==> src/rtl/cpu_pkg.sv <==
// Shared CPU definitions: fetch FSM states, reset PC and opcodes
// common to the fetch unit and the control decoder.
package cpu_pkg;

  typedef enum logic [2:0] {
    S_FETCH,
    S_WAIT,
    S_ISSUE,
    S_HALTED,
    S_FAULT
  } fetch_state_t;

  localparam logic [31:0] RESET_PC_DEF = 32'h0000_0000;

  localparam logic [5:0] OP_J    = 6'b111000;
  localparam logic [5:0] OP_HALT = 6'b111111;
  localparam logic [5:0] OP_BEQ  = 6'b110000;
  localparam logic [5:0] OP_BNE  = 6'b110001;
  localparam logic [5:0] OP_BLTZ = 6'b110010;

  function automatic logic [31:0] br_offset(
    input logic [15:0] imm
  );
    return {{14{imm[15]}}, imm, 2'b00};
  endfunction

endpackage

==> src/rtl/pc_next_sel.sv <==
// Combinational next-PC selection: halt, jump, taken branch,
// sequential, in that priority.
module pc_next_sel
  import cpu_pkg::*;
(
  input  logic [31:0] pc,
  input  logic [25:0] target,
  input  logic        branch_eq,
  input  logic        branch_ne,
  input  logic        branch_ltz,
  input  logic        jump,
  input  logic        halt,
  input  logic        alu_zero,
  input  logic        rs_neg,
  output logic [31:0] pc_plus4,
  output logic [31:0] next_pc
);

  logic taken;

  always_comb begin
    pc_plus4 = pc + 32'd4;
    taken = (branch_eq & alu_zero)
          | (branch_ne & ~alu_zero)
          | (branch_ltz & rs_neg);
    next_pc = pc_plus4;
    if (halt) begin
      next_pc = pc;
    end else if (jump) begin
      next_pc = {pc_plus4[31:28], target, 2'b00};
    end else if (taken) begin
      next_pc = pc_plus4 + br_offset(target[15:0]);
    end
  end

endmodule

==> src/rtl/pc_fetch_unit.sv <==
// Program counter and instruction fetch FSM with imem
// request/valid handshake, one issue per fetched word.
module pc_fetch_unit
  import cpu_pkg::*;
#(
  parameter logic [31:0] RESET_PC     = RESET_PC_DEF,
  parameter int          IMEM_TIMEOUT = 16
) (
  input  logic        clk,
  input  logic        reset,
  output logic        imem_req,
  output logic [31:0] imem_addr,
  input  logic [31:0] imem_rdata,
  input  logic        imem_valid,
  output logic [31:0] instr,
  output logic        instr_valid,
  output logic [31:0] pc,
  output logic [31:0] pc_plus4,
  input  logic        branch_eq,
  input  logic        branch_ne,
  input  logic        branch_ltz,
  input  logic        jump,
  input  logic        halt,
  input  logic        alu_zero,
  input  logic        rs_neg,
  input  logic        stall,
  output logic        halted,
  output logic        fetch_fault
);

  localparam int CW = $clog2(IMEM_TIMEOUT + 1);
  localparam logic [CW-1:0] LAST = CW'(IMEM_TIMEOUT - 1);

  fetch_state_t  state;
  logic [CW-1:0] cnt;
  logic [31:0]   next_pc;

  pc_next_sel u_sel (
    .pc         (pc),
    .target     (instr[25:0]),
    .branch_eq  (branch_eq),
    .branch_ne  (branch_ne),
    .branch_ltz (branch_ltz),
    .jump       (jump),
    .halt       (halt),
    .alu_zero   (alu_zero),
    .rs_neg     (rs_neg),
    .pc_plus4   (pc_plus4),
    .next_pc    (next_pc)
  );

  // Request spans FETCH and WAIT so a 1-cycle memory answers in WAIT.
  assign imem_req    = (state == S_FETCH) || (state == S_WAIT);
  assign instr_valid = (state == S_ISSUE);
  assign imem_addr   = pc;

  always_ff @(posedge clk) begin
    if (reset) begin
      state       <= S_FETCH;
      pc          <= RESET_PC;
      instr       <= '0;
      cnt         <= '0;
      halted      <= 1'b0;
      fetch_fault <= 1'b0;
    end else begin
      unique case (state)
        S_FETCH: begin
          cnt   <= '0;
          state <= S_WAIT;
        end
        S_WAIT: begin
          if (imem_valid) begin
            instr <= imem_rdata;
            state <= S_ISSUE;
          end else if (cnt == LAST) begin
            state       <= S_FAULT;
            halted      <= 1'b1;
            fetch_fault <= 1'b1;
          end else begin
            cnt <= cnt + 1'b1;
          end
        end
        S_ISSUE: begin
          if (!stall) begin
            if (halt) begin
              state  <= S_HALTED;
              halted <= 1'b1;
            end else begin
              pc    <= next_pc;
              state <= S_FETCH;
            end
          end
        end
        S_HALTED, S_FAULT: state <= state;
        default: state <= S_FAULT;
      endcase
    end
  end

endmodule
==> config.mk <==
export PLATFORM = asap7
export DESIGN_NAME = pc_fetch_unit
export DESIGN_NICKNAME = d
export VERILOG_FILES = /design/src/rtl/cpu_pkg.sv /design/src/rtl/pc_next_sel.sv /design/src/rtl/pc_fetch_unit.sv
export SDC_FILE = /design/constraint.sdc
export NUM_CORES = 1
export LEC_CHECK = 0
export BUFFER_PORTS_ARGS = -buffer_cell BUFx2_ASAP7_75t_R
export CORE_MARGIN = 2
export CORE_UTILIZATION = 61
export CORNER = BC
export DETAILED_ROUTE_END_ITERATION = 7
export GPL_ROUTABILITY_DRIVEN = 0
export GPL_TIMING_DRIVEN = 0
export PLACE_DENSITY = 0.89
export SKIP_CTS_REPAIR_TIMING = 1
export SLEW_MARGIN = 20
export SYNTH_ARGS = -nofsm -noshare
export SYNTH_HDL_FRONTEND = slang
export SYNTH_SLANG_ARGS = --single-unit
==> constraint.sdc <==
# times in ps, capacitances in fF
create_clock -name clk -period 980 [get_ports clk]
set_input_delay 0 -clock clk [delete_from_list [all_inputs] [get_ports clk]]
set_output_delay 0 -clock clk [all_outputs]
set_load 10 [all_outputs]
# Word-level counts from Yosys, hierarchy flattened
# Index checks and enable logic that the tools add are counted.
# W data, S select, Z words.
[word_totals]
reg_bits = 74
latchBits = 0
ram_bits = 0
mem_bits_ro = 0
input_bits = 43
output_inout_bits = 132
n_memories = 0
[op_classes]
add_sub_neg = 3
mul = 0
div = 0
magnitude_cmp = 0
n_eq_ne = 11
n_shift = 0
muxes = 15
n_bitwise = 10
reduce_logical = 11
[ops]
columns = ["cell", "n"]
rows = [
  ["$mux W32", 2],
  ["$add A32 B3 Y32 const B", 1],
  ["$add A32 B32 Y32", 1],
  ["$pmux W3 S4", 1],
  ["$reduce_and A3 Y1", 4],
  ["$mux W5", 2],
  ["$pmux W5 S2", 1],
  ["$mux W3", 3],
  ["$eq A3 B2 Y1 const B", 2],
  ["$ne A2 B2 Y1 const B", 3],
  ["$add A5 B1 Y5 const B", 1],
  ["$eq A5 B4 Y1 const B", 1],
  ["$not A1 Y1", 5],
  ["$reduce_and A5 Y1", 1],
  ["$mux W1", 4],
  ["$ne A2 B1 Y1 const B", 2],
  ["$reduce_bool A2 Y1", 2],
  ["$and A1 B1 Y1", 3],
  ["$eq A3 B1 Y1 const B", 1],
  ["$eq A3 B3 Y1 const B", 1],
  ["$logic_not A3 Y1", 1],
  ["$ne A3 B2 Y1 const B", 1],
  ["$mux W2", 1],
  ["$or A1 B1 Y1", 2],
  ["4 further kinds", 4],
]

# Logic depth before layout (Yosys ltp)
# Gate-level depths: netlist (run 1).
[logic_depth]
word_depth = 6
ltp_mapped = 16
ltp_nobuf = 15

# Cells and area by module
# Synthesis (run 1) repeated with hierarchy kept, for this count alone.
[unflattened]
hier_cells = 906
hier_area_um2 = 103.795
[by_module_without_submodules]
columns = ["module", "n_inst", "cells_per_inst", "area_per_inst_um2", "seq_area_each_um2"]
rows = [
  ["pc_next_sel", 1, 523, 56.060, 0.000],
  ["pc_fetch_unit", 1, 383, 47.735, 21.578],
]

# Worst setup path before layout (run 1)
# Ideal clock, no wire load.
[synth_timing]
path_type = "reg-to-reg"
startpoint = "reg pc[2] (netlist: imem_addr[2])"
endpoint = "reg pc[25] (netlist: imem_addr[25])"
setup_ps = 10.1
arrival_ps = 431.5
required_time_ps = 969.9
slack_ps = 538.4
stages_incl_launch_ff = 16
n_path_buf = 1
path_cell_list = "DFFHQNx1 BUFx6f OR3x1 AND2x2 FAx1 AND5x1 OR3x1 AO22x1 AO211x2 AND4x1 OA211x2 AO21x2 NOR2x1 OA211x2 OR3x1 OA211x2"
[synth_between]
elab_chain_cells = 4
[synth_lines]
columns = ["item", "line_no", "text"]
rows = [
  ["start: declaration", "pc_fetch_unit.sv:17", "output logic [31:0] pc,"],
  ["start signal: assignment", "pc_fetch_unit.sv:89", "pc <= next_pc;"],
  ["$add A32 B3 Y32", "pc_next_sel.sv:22", "pc_plus4 = pc + 32'd4;"],
  ["net pc_plus4[4]", "pc_fetch_unit.sv:18", "output logic [31:0] pc_plus4,"],
  ["$add A32 B32 Y32", "pc_next_sel.sv:32", "next_pc = pc_plus4 + br_offset(target[15:0]);"],
  ["$mux W32", "pc_next_sel.sv:31", "end else if (taken) begin"],
  ["$mux W32", "pc_next_sel.sv:29", "end else if (jump) begin"],
]
# The timed path passes the listed nets, and every way through them passes these cells.
# A chain may end at the register's enable or synchronous reset.

# Final worst setup path (run 1)
[layout_timing]
startpoint = "reg pc[2] (netlist: imem_addr[2])"
endpoint = "reg pc[23] (netlist: imem_addr[23])"
[layout_between]
elab_chain_cells = 4
[layout_lines]
columns = ["item", "line_no"]
rows = [
  ["$add A32 B3 Y32 *", "pc_next_sel.sv:22"],
  ["$add A32 B32 Y32", "pc_next_sel.sv:32"],
  ["$mux W32 *", "pc_next_sel.sv:31"],
  ["$mux W32 *", "pc_next_sel.sv:29"],
]
# Every way passes the cells marked *; elsewhere a longest branch is shown, timed or not.

==> results of run 1 <==
[power groups by stage]
stage / combinational (uW) / sequential [uW] / clock (uW)
floorplan: 129 / 133 / 0
global placement: 154 / 134 / 0
detailed placement: 155 / 134 / 0
CTS: 156 / 129 / 85.8
global route: 175 / 130 / 89.4
finish: 170 / 129 / 87.5
[critical path, cell delays in order, from the launching register on]
cell	delay, ps
DFFHQNx1	46
BUFx6f	19
XNOR2x2	29
FAx1	34
FAx1	36
AND5x1	30
OR3x1	20
AO22x1	30
AO21x1	25
AO211x2	21
AO31x2	18
AND2x2	19
XNOR2x1	17
OR3x1	21
OA211x2	27
AOI221x1	11
[registers in the layout (all words and copies together), names as in the netlist]
name and cells:
imem_addr 30, instr 32, fetch_fault 1, state 3, halted 1, cnt 5
[kinds of logic after synthesis]
| kind of cell | after synthesis | synth area share |
|---|---|---|
| buffers and inverters | 203 | 0.119 |
| flip-flops | 72 | 0.200 |
| AND/OR/NAND/NOR | 279 | 0.256 |
| XOR/XNOR | 52 | 0.0800 |
| other | 1 | 0.000417 |
| adder cells (fa/ha/maj) | 4 | 0.00640 |
| AO/OA/AOI/OAI | 296 | 0.338 |
[worst max path at each step]
stage / startpoint / end / depth (start not counted)
after global routing: imem_addr[2] / imem_addr[23] / 15
after floorplan: imem_addr[2] / imem_addr[25] / 15
after global placement: imem_addr[2] / imem_addr[25] / 15
after detailed placement: imem_addr[2] / imem_addr[25] / 15
after CTS: imem_addr[2] / imem_addr[23] / 15
final: imem_addr[2] / imem_addr[23] / 15
[layer usage]
metal	share of wire	global-route usage
M7	0.00031	0
M6	0	0
M5	0.044	0.0361
M4	0.17	0.0529
M3	0.47	0.229
M2	0.31	0.259
[final cells by class]
| class | instances | area share |
|---|---|---|
| tap | 94 | 0.0211 |
| timing repair buffer | 273 | 0.153 |
| sequential | 72 | 0.162 |
| clock buffer | 11 | 0.0110 |
| inverter | 101 | 0.0343 |
| multi-input combinational | 631 | 0.550 |
| buffer | 102 | 0.0619 |
| clock inverter | 5 | 0.00494 |
| tie | 6 | 0.00202 |
[stage by stage]
| step | instances | setup slack, ps | total power [uW] | hold WS [ps] | instance area (um2) |
|---|---|---|---|---|---|
| 3_3_place_gp | 1173 | 562 | 288 | 22.4 | 120 |
| 4_1_cts | 1189 | 563 | 371 | -32.0 | 122 |
| 3_5_place_dp | 1173 | 561 | 289 | 22.5 | 120 |
| 2_1_floorplan | 912 | 538 | 262 | 11.1 | 105 |
| 5_1_grt | 1295 | 550 | 394 | 3.15 | 130 |
| 6_report | 1295 | 562 | 387 | 4.67 | 130 |
[placed cells by master (no fill, tap or decap), types with 4 or more instances in the layout]
cell type / count
OA31x2: 5
AO32x1: 9
OA211x2: 61
AOI221x1: 7
AOI21x1: 14
TIELOx1: 6
OAI22x1: 7
DFFHQNx1: 72
XOR2x2: 4
BUFx4: 9
OR4x1: 24
AO211x2: 4
NAND2x1: 33
AO31x2: 10
INVx1: 99
AND3x1: 24
AND4x1: 12
AO21x1: 81
XNOR2x2: 45
BUFx2: 365
AND5x1: 6
BUFx6f: 7
OAI21x1: 18
AND2x2: 52
OA21x2: 51
NOR2x1: 33
OR5x1: 10
OR3x1: 49
AOI211x1: 9
OR3x2: 5
AO221x1: 10
OR2x2: 12
NOR3x1: 12
==> flow_summary.toml, run 1 <==
[run_status]
status = "finished, final reports clean"

[floorplanning]
dieArea_um2 = 293
ios = 175
rows = 47
core-area_um2 = 165
die_x_um = 17.1
start_util = 0.635
die_h_um = 17.1

[yosys]
ys_ff_latch = 72
async_reset_ff_frac = 0
synthTopCellsByArea = "DFFHQNx1, XNOR2x2, OA211x2"
synth.most_common_cell = "INVx1"
synth_top_area_cell = "DFFHQNx1"
synth-seq-area-share = 0.200
ys.flop_type = "DFFHQNx1"
syn-cell-area_um2 = 105
ys_warn_count = 1
yosysUniqueCellTypes = 48
synthCells = 907
synth_common_cells = "INVx1, BUFx2, AO21x1"
synth_top_area_share = 0.200
avgSynthCellArea_um2 = 0.116

[route]
firstDrtPassIters = 4
first_iter_violations = 348
wirelength_um = 3230
drtAntennaViolNets = 0
post-route-drc-count = 0
vias = 10400
routedWlPerCell_um = 2.50
wl_m3_um = 1530
dr_wl_m4_um = 561
wl_m2_um = 998
viasPerCell = 8.03

[global_route]
grt_util_all_layers = 0.119
grt_max_degree = 14
grt_pass1_vias = 8487
grt_pass1_wl_um = 4550
gr-total-overflow = 0

[layout]
multi_input_area_um2 = 71.3
syn2layout_area_growth_pct = 23.8
finalNetCount = 1241
drive_above_1_share = 0.545
fin_util = 0.786
diodes = 0
fillers = 772
seqCellArea_um2 = 21.0

[setup_path]
cp.arrival_ps = 454
cp_max_fo = 8
critical_path.startpoint_type = "flip-flop"
worstPathRequired_ps = 1016
r2r_setup_slack_ps = 562
crit_type = "flip-flop to flip-flop"
r2r_start = "imem_addr[2]"
crit_path_end_kind = "flip-flop"
rr_worst_depth = 15
r2r_end = "imem_addr[23]"

[place]
port_buffers = 167
place_hpwl_um = 2420

[power]
power_density_nw_per_um2 = 2990
p_clk_frac = 0.226
power.net_switching_uw = 154
p_seq_frac = 0.334
internal-power_uw = 233
comb_power_share = 0.440
swShare = 0.397
p_leak_uw = 0.0919
ir_worst_vdd_mv = 1.33

[sta]
setup_viol = 0
fin_crit_sh = 0.426
fmax_ghz = 2.39
maxSlewViolCount = 0
fin_setup_tns_ps = 0
hold_viol = 0
slew_headroom = 0.810
rsz0062_at_grt = "false"
layout_min_cycle_time_ps = 418
worstMarginPinSlew_ps = 60.9
skew_ps = 3.99

[clock_tree]
cts.sinks = 72
clockBufferDepth = 2
clk-insertion-delay-late_ps = 49
cts_tree = "done"
root_buffer = "BUFx4"
cts_made_buffers = 9
htree_num_levels = 3
cts.clk_slew.worst_paths_ps = 20

[min_path]
worst_hold_path.endpoint = "instr[10]"
hold_class = "primary input to flip-flop"
hold_path.startpoint = "imem_rdata[10]"
hold_depth = 5

[flow_run]
drv_cap = 0
Power figures use the tool's default switching activity.
==> run 2: changes to the inputs <==
--- a/config.mk
+++ b/config.mk
@@ -7,12 +7,12 @@
 export LEC_CHECK = 0
 export BUFFER_PORTS_ARGS = -buffer_cell BUFx2_ASAP7_75t_R
 export CORE_MARGIN = 2
-export CORE_UTILIZATION = 61
+export CORE_UTILIZATION = 51
 export CORNER = BC
 export DETAILED_ROUTE_END_ITERATION = 7
 export GPL_ROUTABILITY_DRIVEN = 0
 export GPL_TIMING_DRIVEN = 0
-export PLACE_DENSITY = 0.89
+export PLACE_DENSITY = 0.79
 export SKIP_CTS_REPAIR_TIMING = 1
 export SLEW_MARGIN = 20
 export SYNTH_ARGS = -nofsm -noshare
==> constraint.sdc (replaced) <==
# times in ps, capacitances in fF
create_clock -name clk -period 350 [get_ports clk]
set_input_delay 0 -clock clk [delete_from_list [all_inputs] [get_ports clk]]
set_output_delay 0 -clock clk [all_outputs]
set_load 10 [all_outputs]
==> flow_summary.toml, run 2 (synthesized netlist as in run 1, its figures left out) <==
[run_status]
status = "complete, but fails checks"
violations = "negative setup slack"

[clock_tree]
clockBufferDepth = 2
cts_made_buffers = 9
cts_tree = "done"
htree_num_levels = 3
cts.clk_slew.worst_paths_ps = 22
clk-insertion-delay-late_ps = 49
root_buffer = "BUFx4"
cts.sinks = 72

[route]
viasPerCell = 7.76
first_iter_violations = 185
routedWlPerCell_um = 2.42
wirelength_um = 3260
drtAntennaViolNets = 0
vias = 10400
firstDrtPassIters = 4
post-route-drc-count = 0

[layout]
fin_util = 0.677
syn2layout_area_growth_pct = 29.3
fillers = 1070
diodes = 0
drive_above_1_share = 0.574
fin_cells = 1345
finalNetCount = 1281
largest_register_ffs = 32
layout_commonest_cell = "BUFx2"
mostFrequentLayoutCells = "BUFx2, INVx1, AO21x1"
fin_area_um2 = 136
top_register = "instr"

[floorplanning]
core-area_um2 = 200
rows = 52
die_h_um = 18.3
die_x_um = 18.3
start_util = 0.524
ios = 175
dieArea_um2 = 336

[power]
p_seq_frac = 0.318
power_density_nw_per_um2 = 8400
p_clk_frac = 0.259
comb_power_share = 0.423
ir_worst_vdd_mv = 3.39
p_leak_uw = 0.100
internal-power_uw = 699
swShare = 0.386
power.net_switching_uw = 440

[global_route]
grt_pass1_vias = 8423
grt_max_degree = 15
gr-total-overflow = 0
grt_pass1_wl_um = 4600
grt_util_all_layers = 0.105

[min_path]
hold_depth = 5
hold_class = "primary input to flip-flop"
worst_hold_path.endpoint = "instr[28]"
hold_path.startpoint = "imem_rdata[28]"

[setup_path]
r2r_end = "imem_addr[25]"
rr_worst_depth = 14
r2r_start = "imem_addr[2]"
crit_path_end_kind = "flip-flop"
cp_max_fo = 8
worstPathRequired_ps = 399
critical_path.startpoint_type = "flip-flop"
crit_type = "flip-flop to flip-flop"
cp-startpoint = "imem_addr[2]"
cp.arrival_ps = 443
r2r_setup_slack_ps = -43

[place]
dp_cells = 1183
place_hpwl_um = 2470
port_buffers = 167
placed_area_um2 = 121
pre_cts_slack_ps = -56.8

[sta]
hold_viol = 0
slew_headroom = 0.798
setup_viol = 24
whs_ps = 4.02
layout_min_cycle_time_ps = 393
fmax_ghz = 2.54
skew_ps = 2.80
fin_crit_sh = 1.12
rsz0062_at_grt = "true"
maxSlewViolCount = 0
setup_ws_ps = -43.4
worstMarginPinSlew_ps = 64.5

[flow_run]
drv_cap = 0
[run 2: cell types whose count changed in the layout (fill, tap and decap cells not counted), moves of 4 or more]
cell,change
INVx1,-5
AND2x2,-6
BUFx2,-8
AND2x4,+6
BUFx3,+42
BUFx6f,+4
[run 2: worst max path at each step]
stage	slack [ps]	end	depth (start not counted)
6_report	-43	imem_addr[25]	14
5_1_grt	-50	imem_addr[25]	16
4_1_cts	-53	imem_addr[25]	15
3_5_place_dp	-57	imem_addr[25]	15
3_3_place_gp	-56	imem_addr[25]	15
2_1_floorplan	-63	imem_addr[25]	14
[run 2: routing by layer]
layer / part of all wire / wire length [um] / vias up / track usage
M2: 0.34 / 1110 / 5539 / 0.242
M3: 0.47 / 1540 / 942 / 0.203
M4: 0.16 / 507 / 118 / 0.0419
M5: 0.034 / 112 / 0 / 0.0263
M1: - / - / 3838 / -
M7: 0 / 0 / - / 0
M6: 0 / 0 / 0 / 0
[run 2: final cells by class]
class / count / area, um2 / share of cell area
Clock inverter: 4 / 0.656 / 0.00484
Multi-Input combinational cell: 631 / 72.3 / 0.533
Sequential cell: 72 / 21.0 / 0.155
Inverter: 101 / 4.55 / 0.0336
Buffer: 101 / 8.02 / 0.0592
Timing Repair Buffer: 314 / 23.8 / 0.175
Tie cell: 6 / 0.262 / 0.00194
Tap cell: 104 / 3.03 / 0.0224
Clock buffer: 12 / 1.91 / 0.0141
[run 2: power by group through the flow]
stage | logic (uW) | registers, uW | clock network, uW
2_1_floorplan | 363 | 372 | 0
3_3_place_gp | 435 | 374 | 0
3_5_place_dp | 437 | 374 | 0
4_1_cts | 438 | 362 | 292
5_1_grt | 495 | 363 | 302
6_report | 482 | 362 | 295
[run 2: stage by stage]
stage	total power (uW)	setup TNS, ps
floorplan	735	-843
global placement	809	-617
detailed placement	811	-641
CTS	1090	-694
global route	1160	-731
finish	1140	-570
[run 2: critical path: stages, from the launching register on]
cell and delay, ps:
DFFHQNx2 46, BUFx6f 18, OR5x1 32, BUFx6f 18, OR3x2 33, OR3x2 32, AND3x4 22, OR3x2 28
OR4x1 25, OA211x2 30, AO21x2 24, AND3x1 14, OA211x2 21, OR3x1 19, OA211x2 25
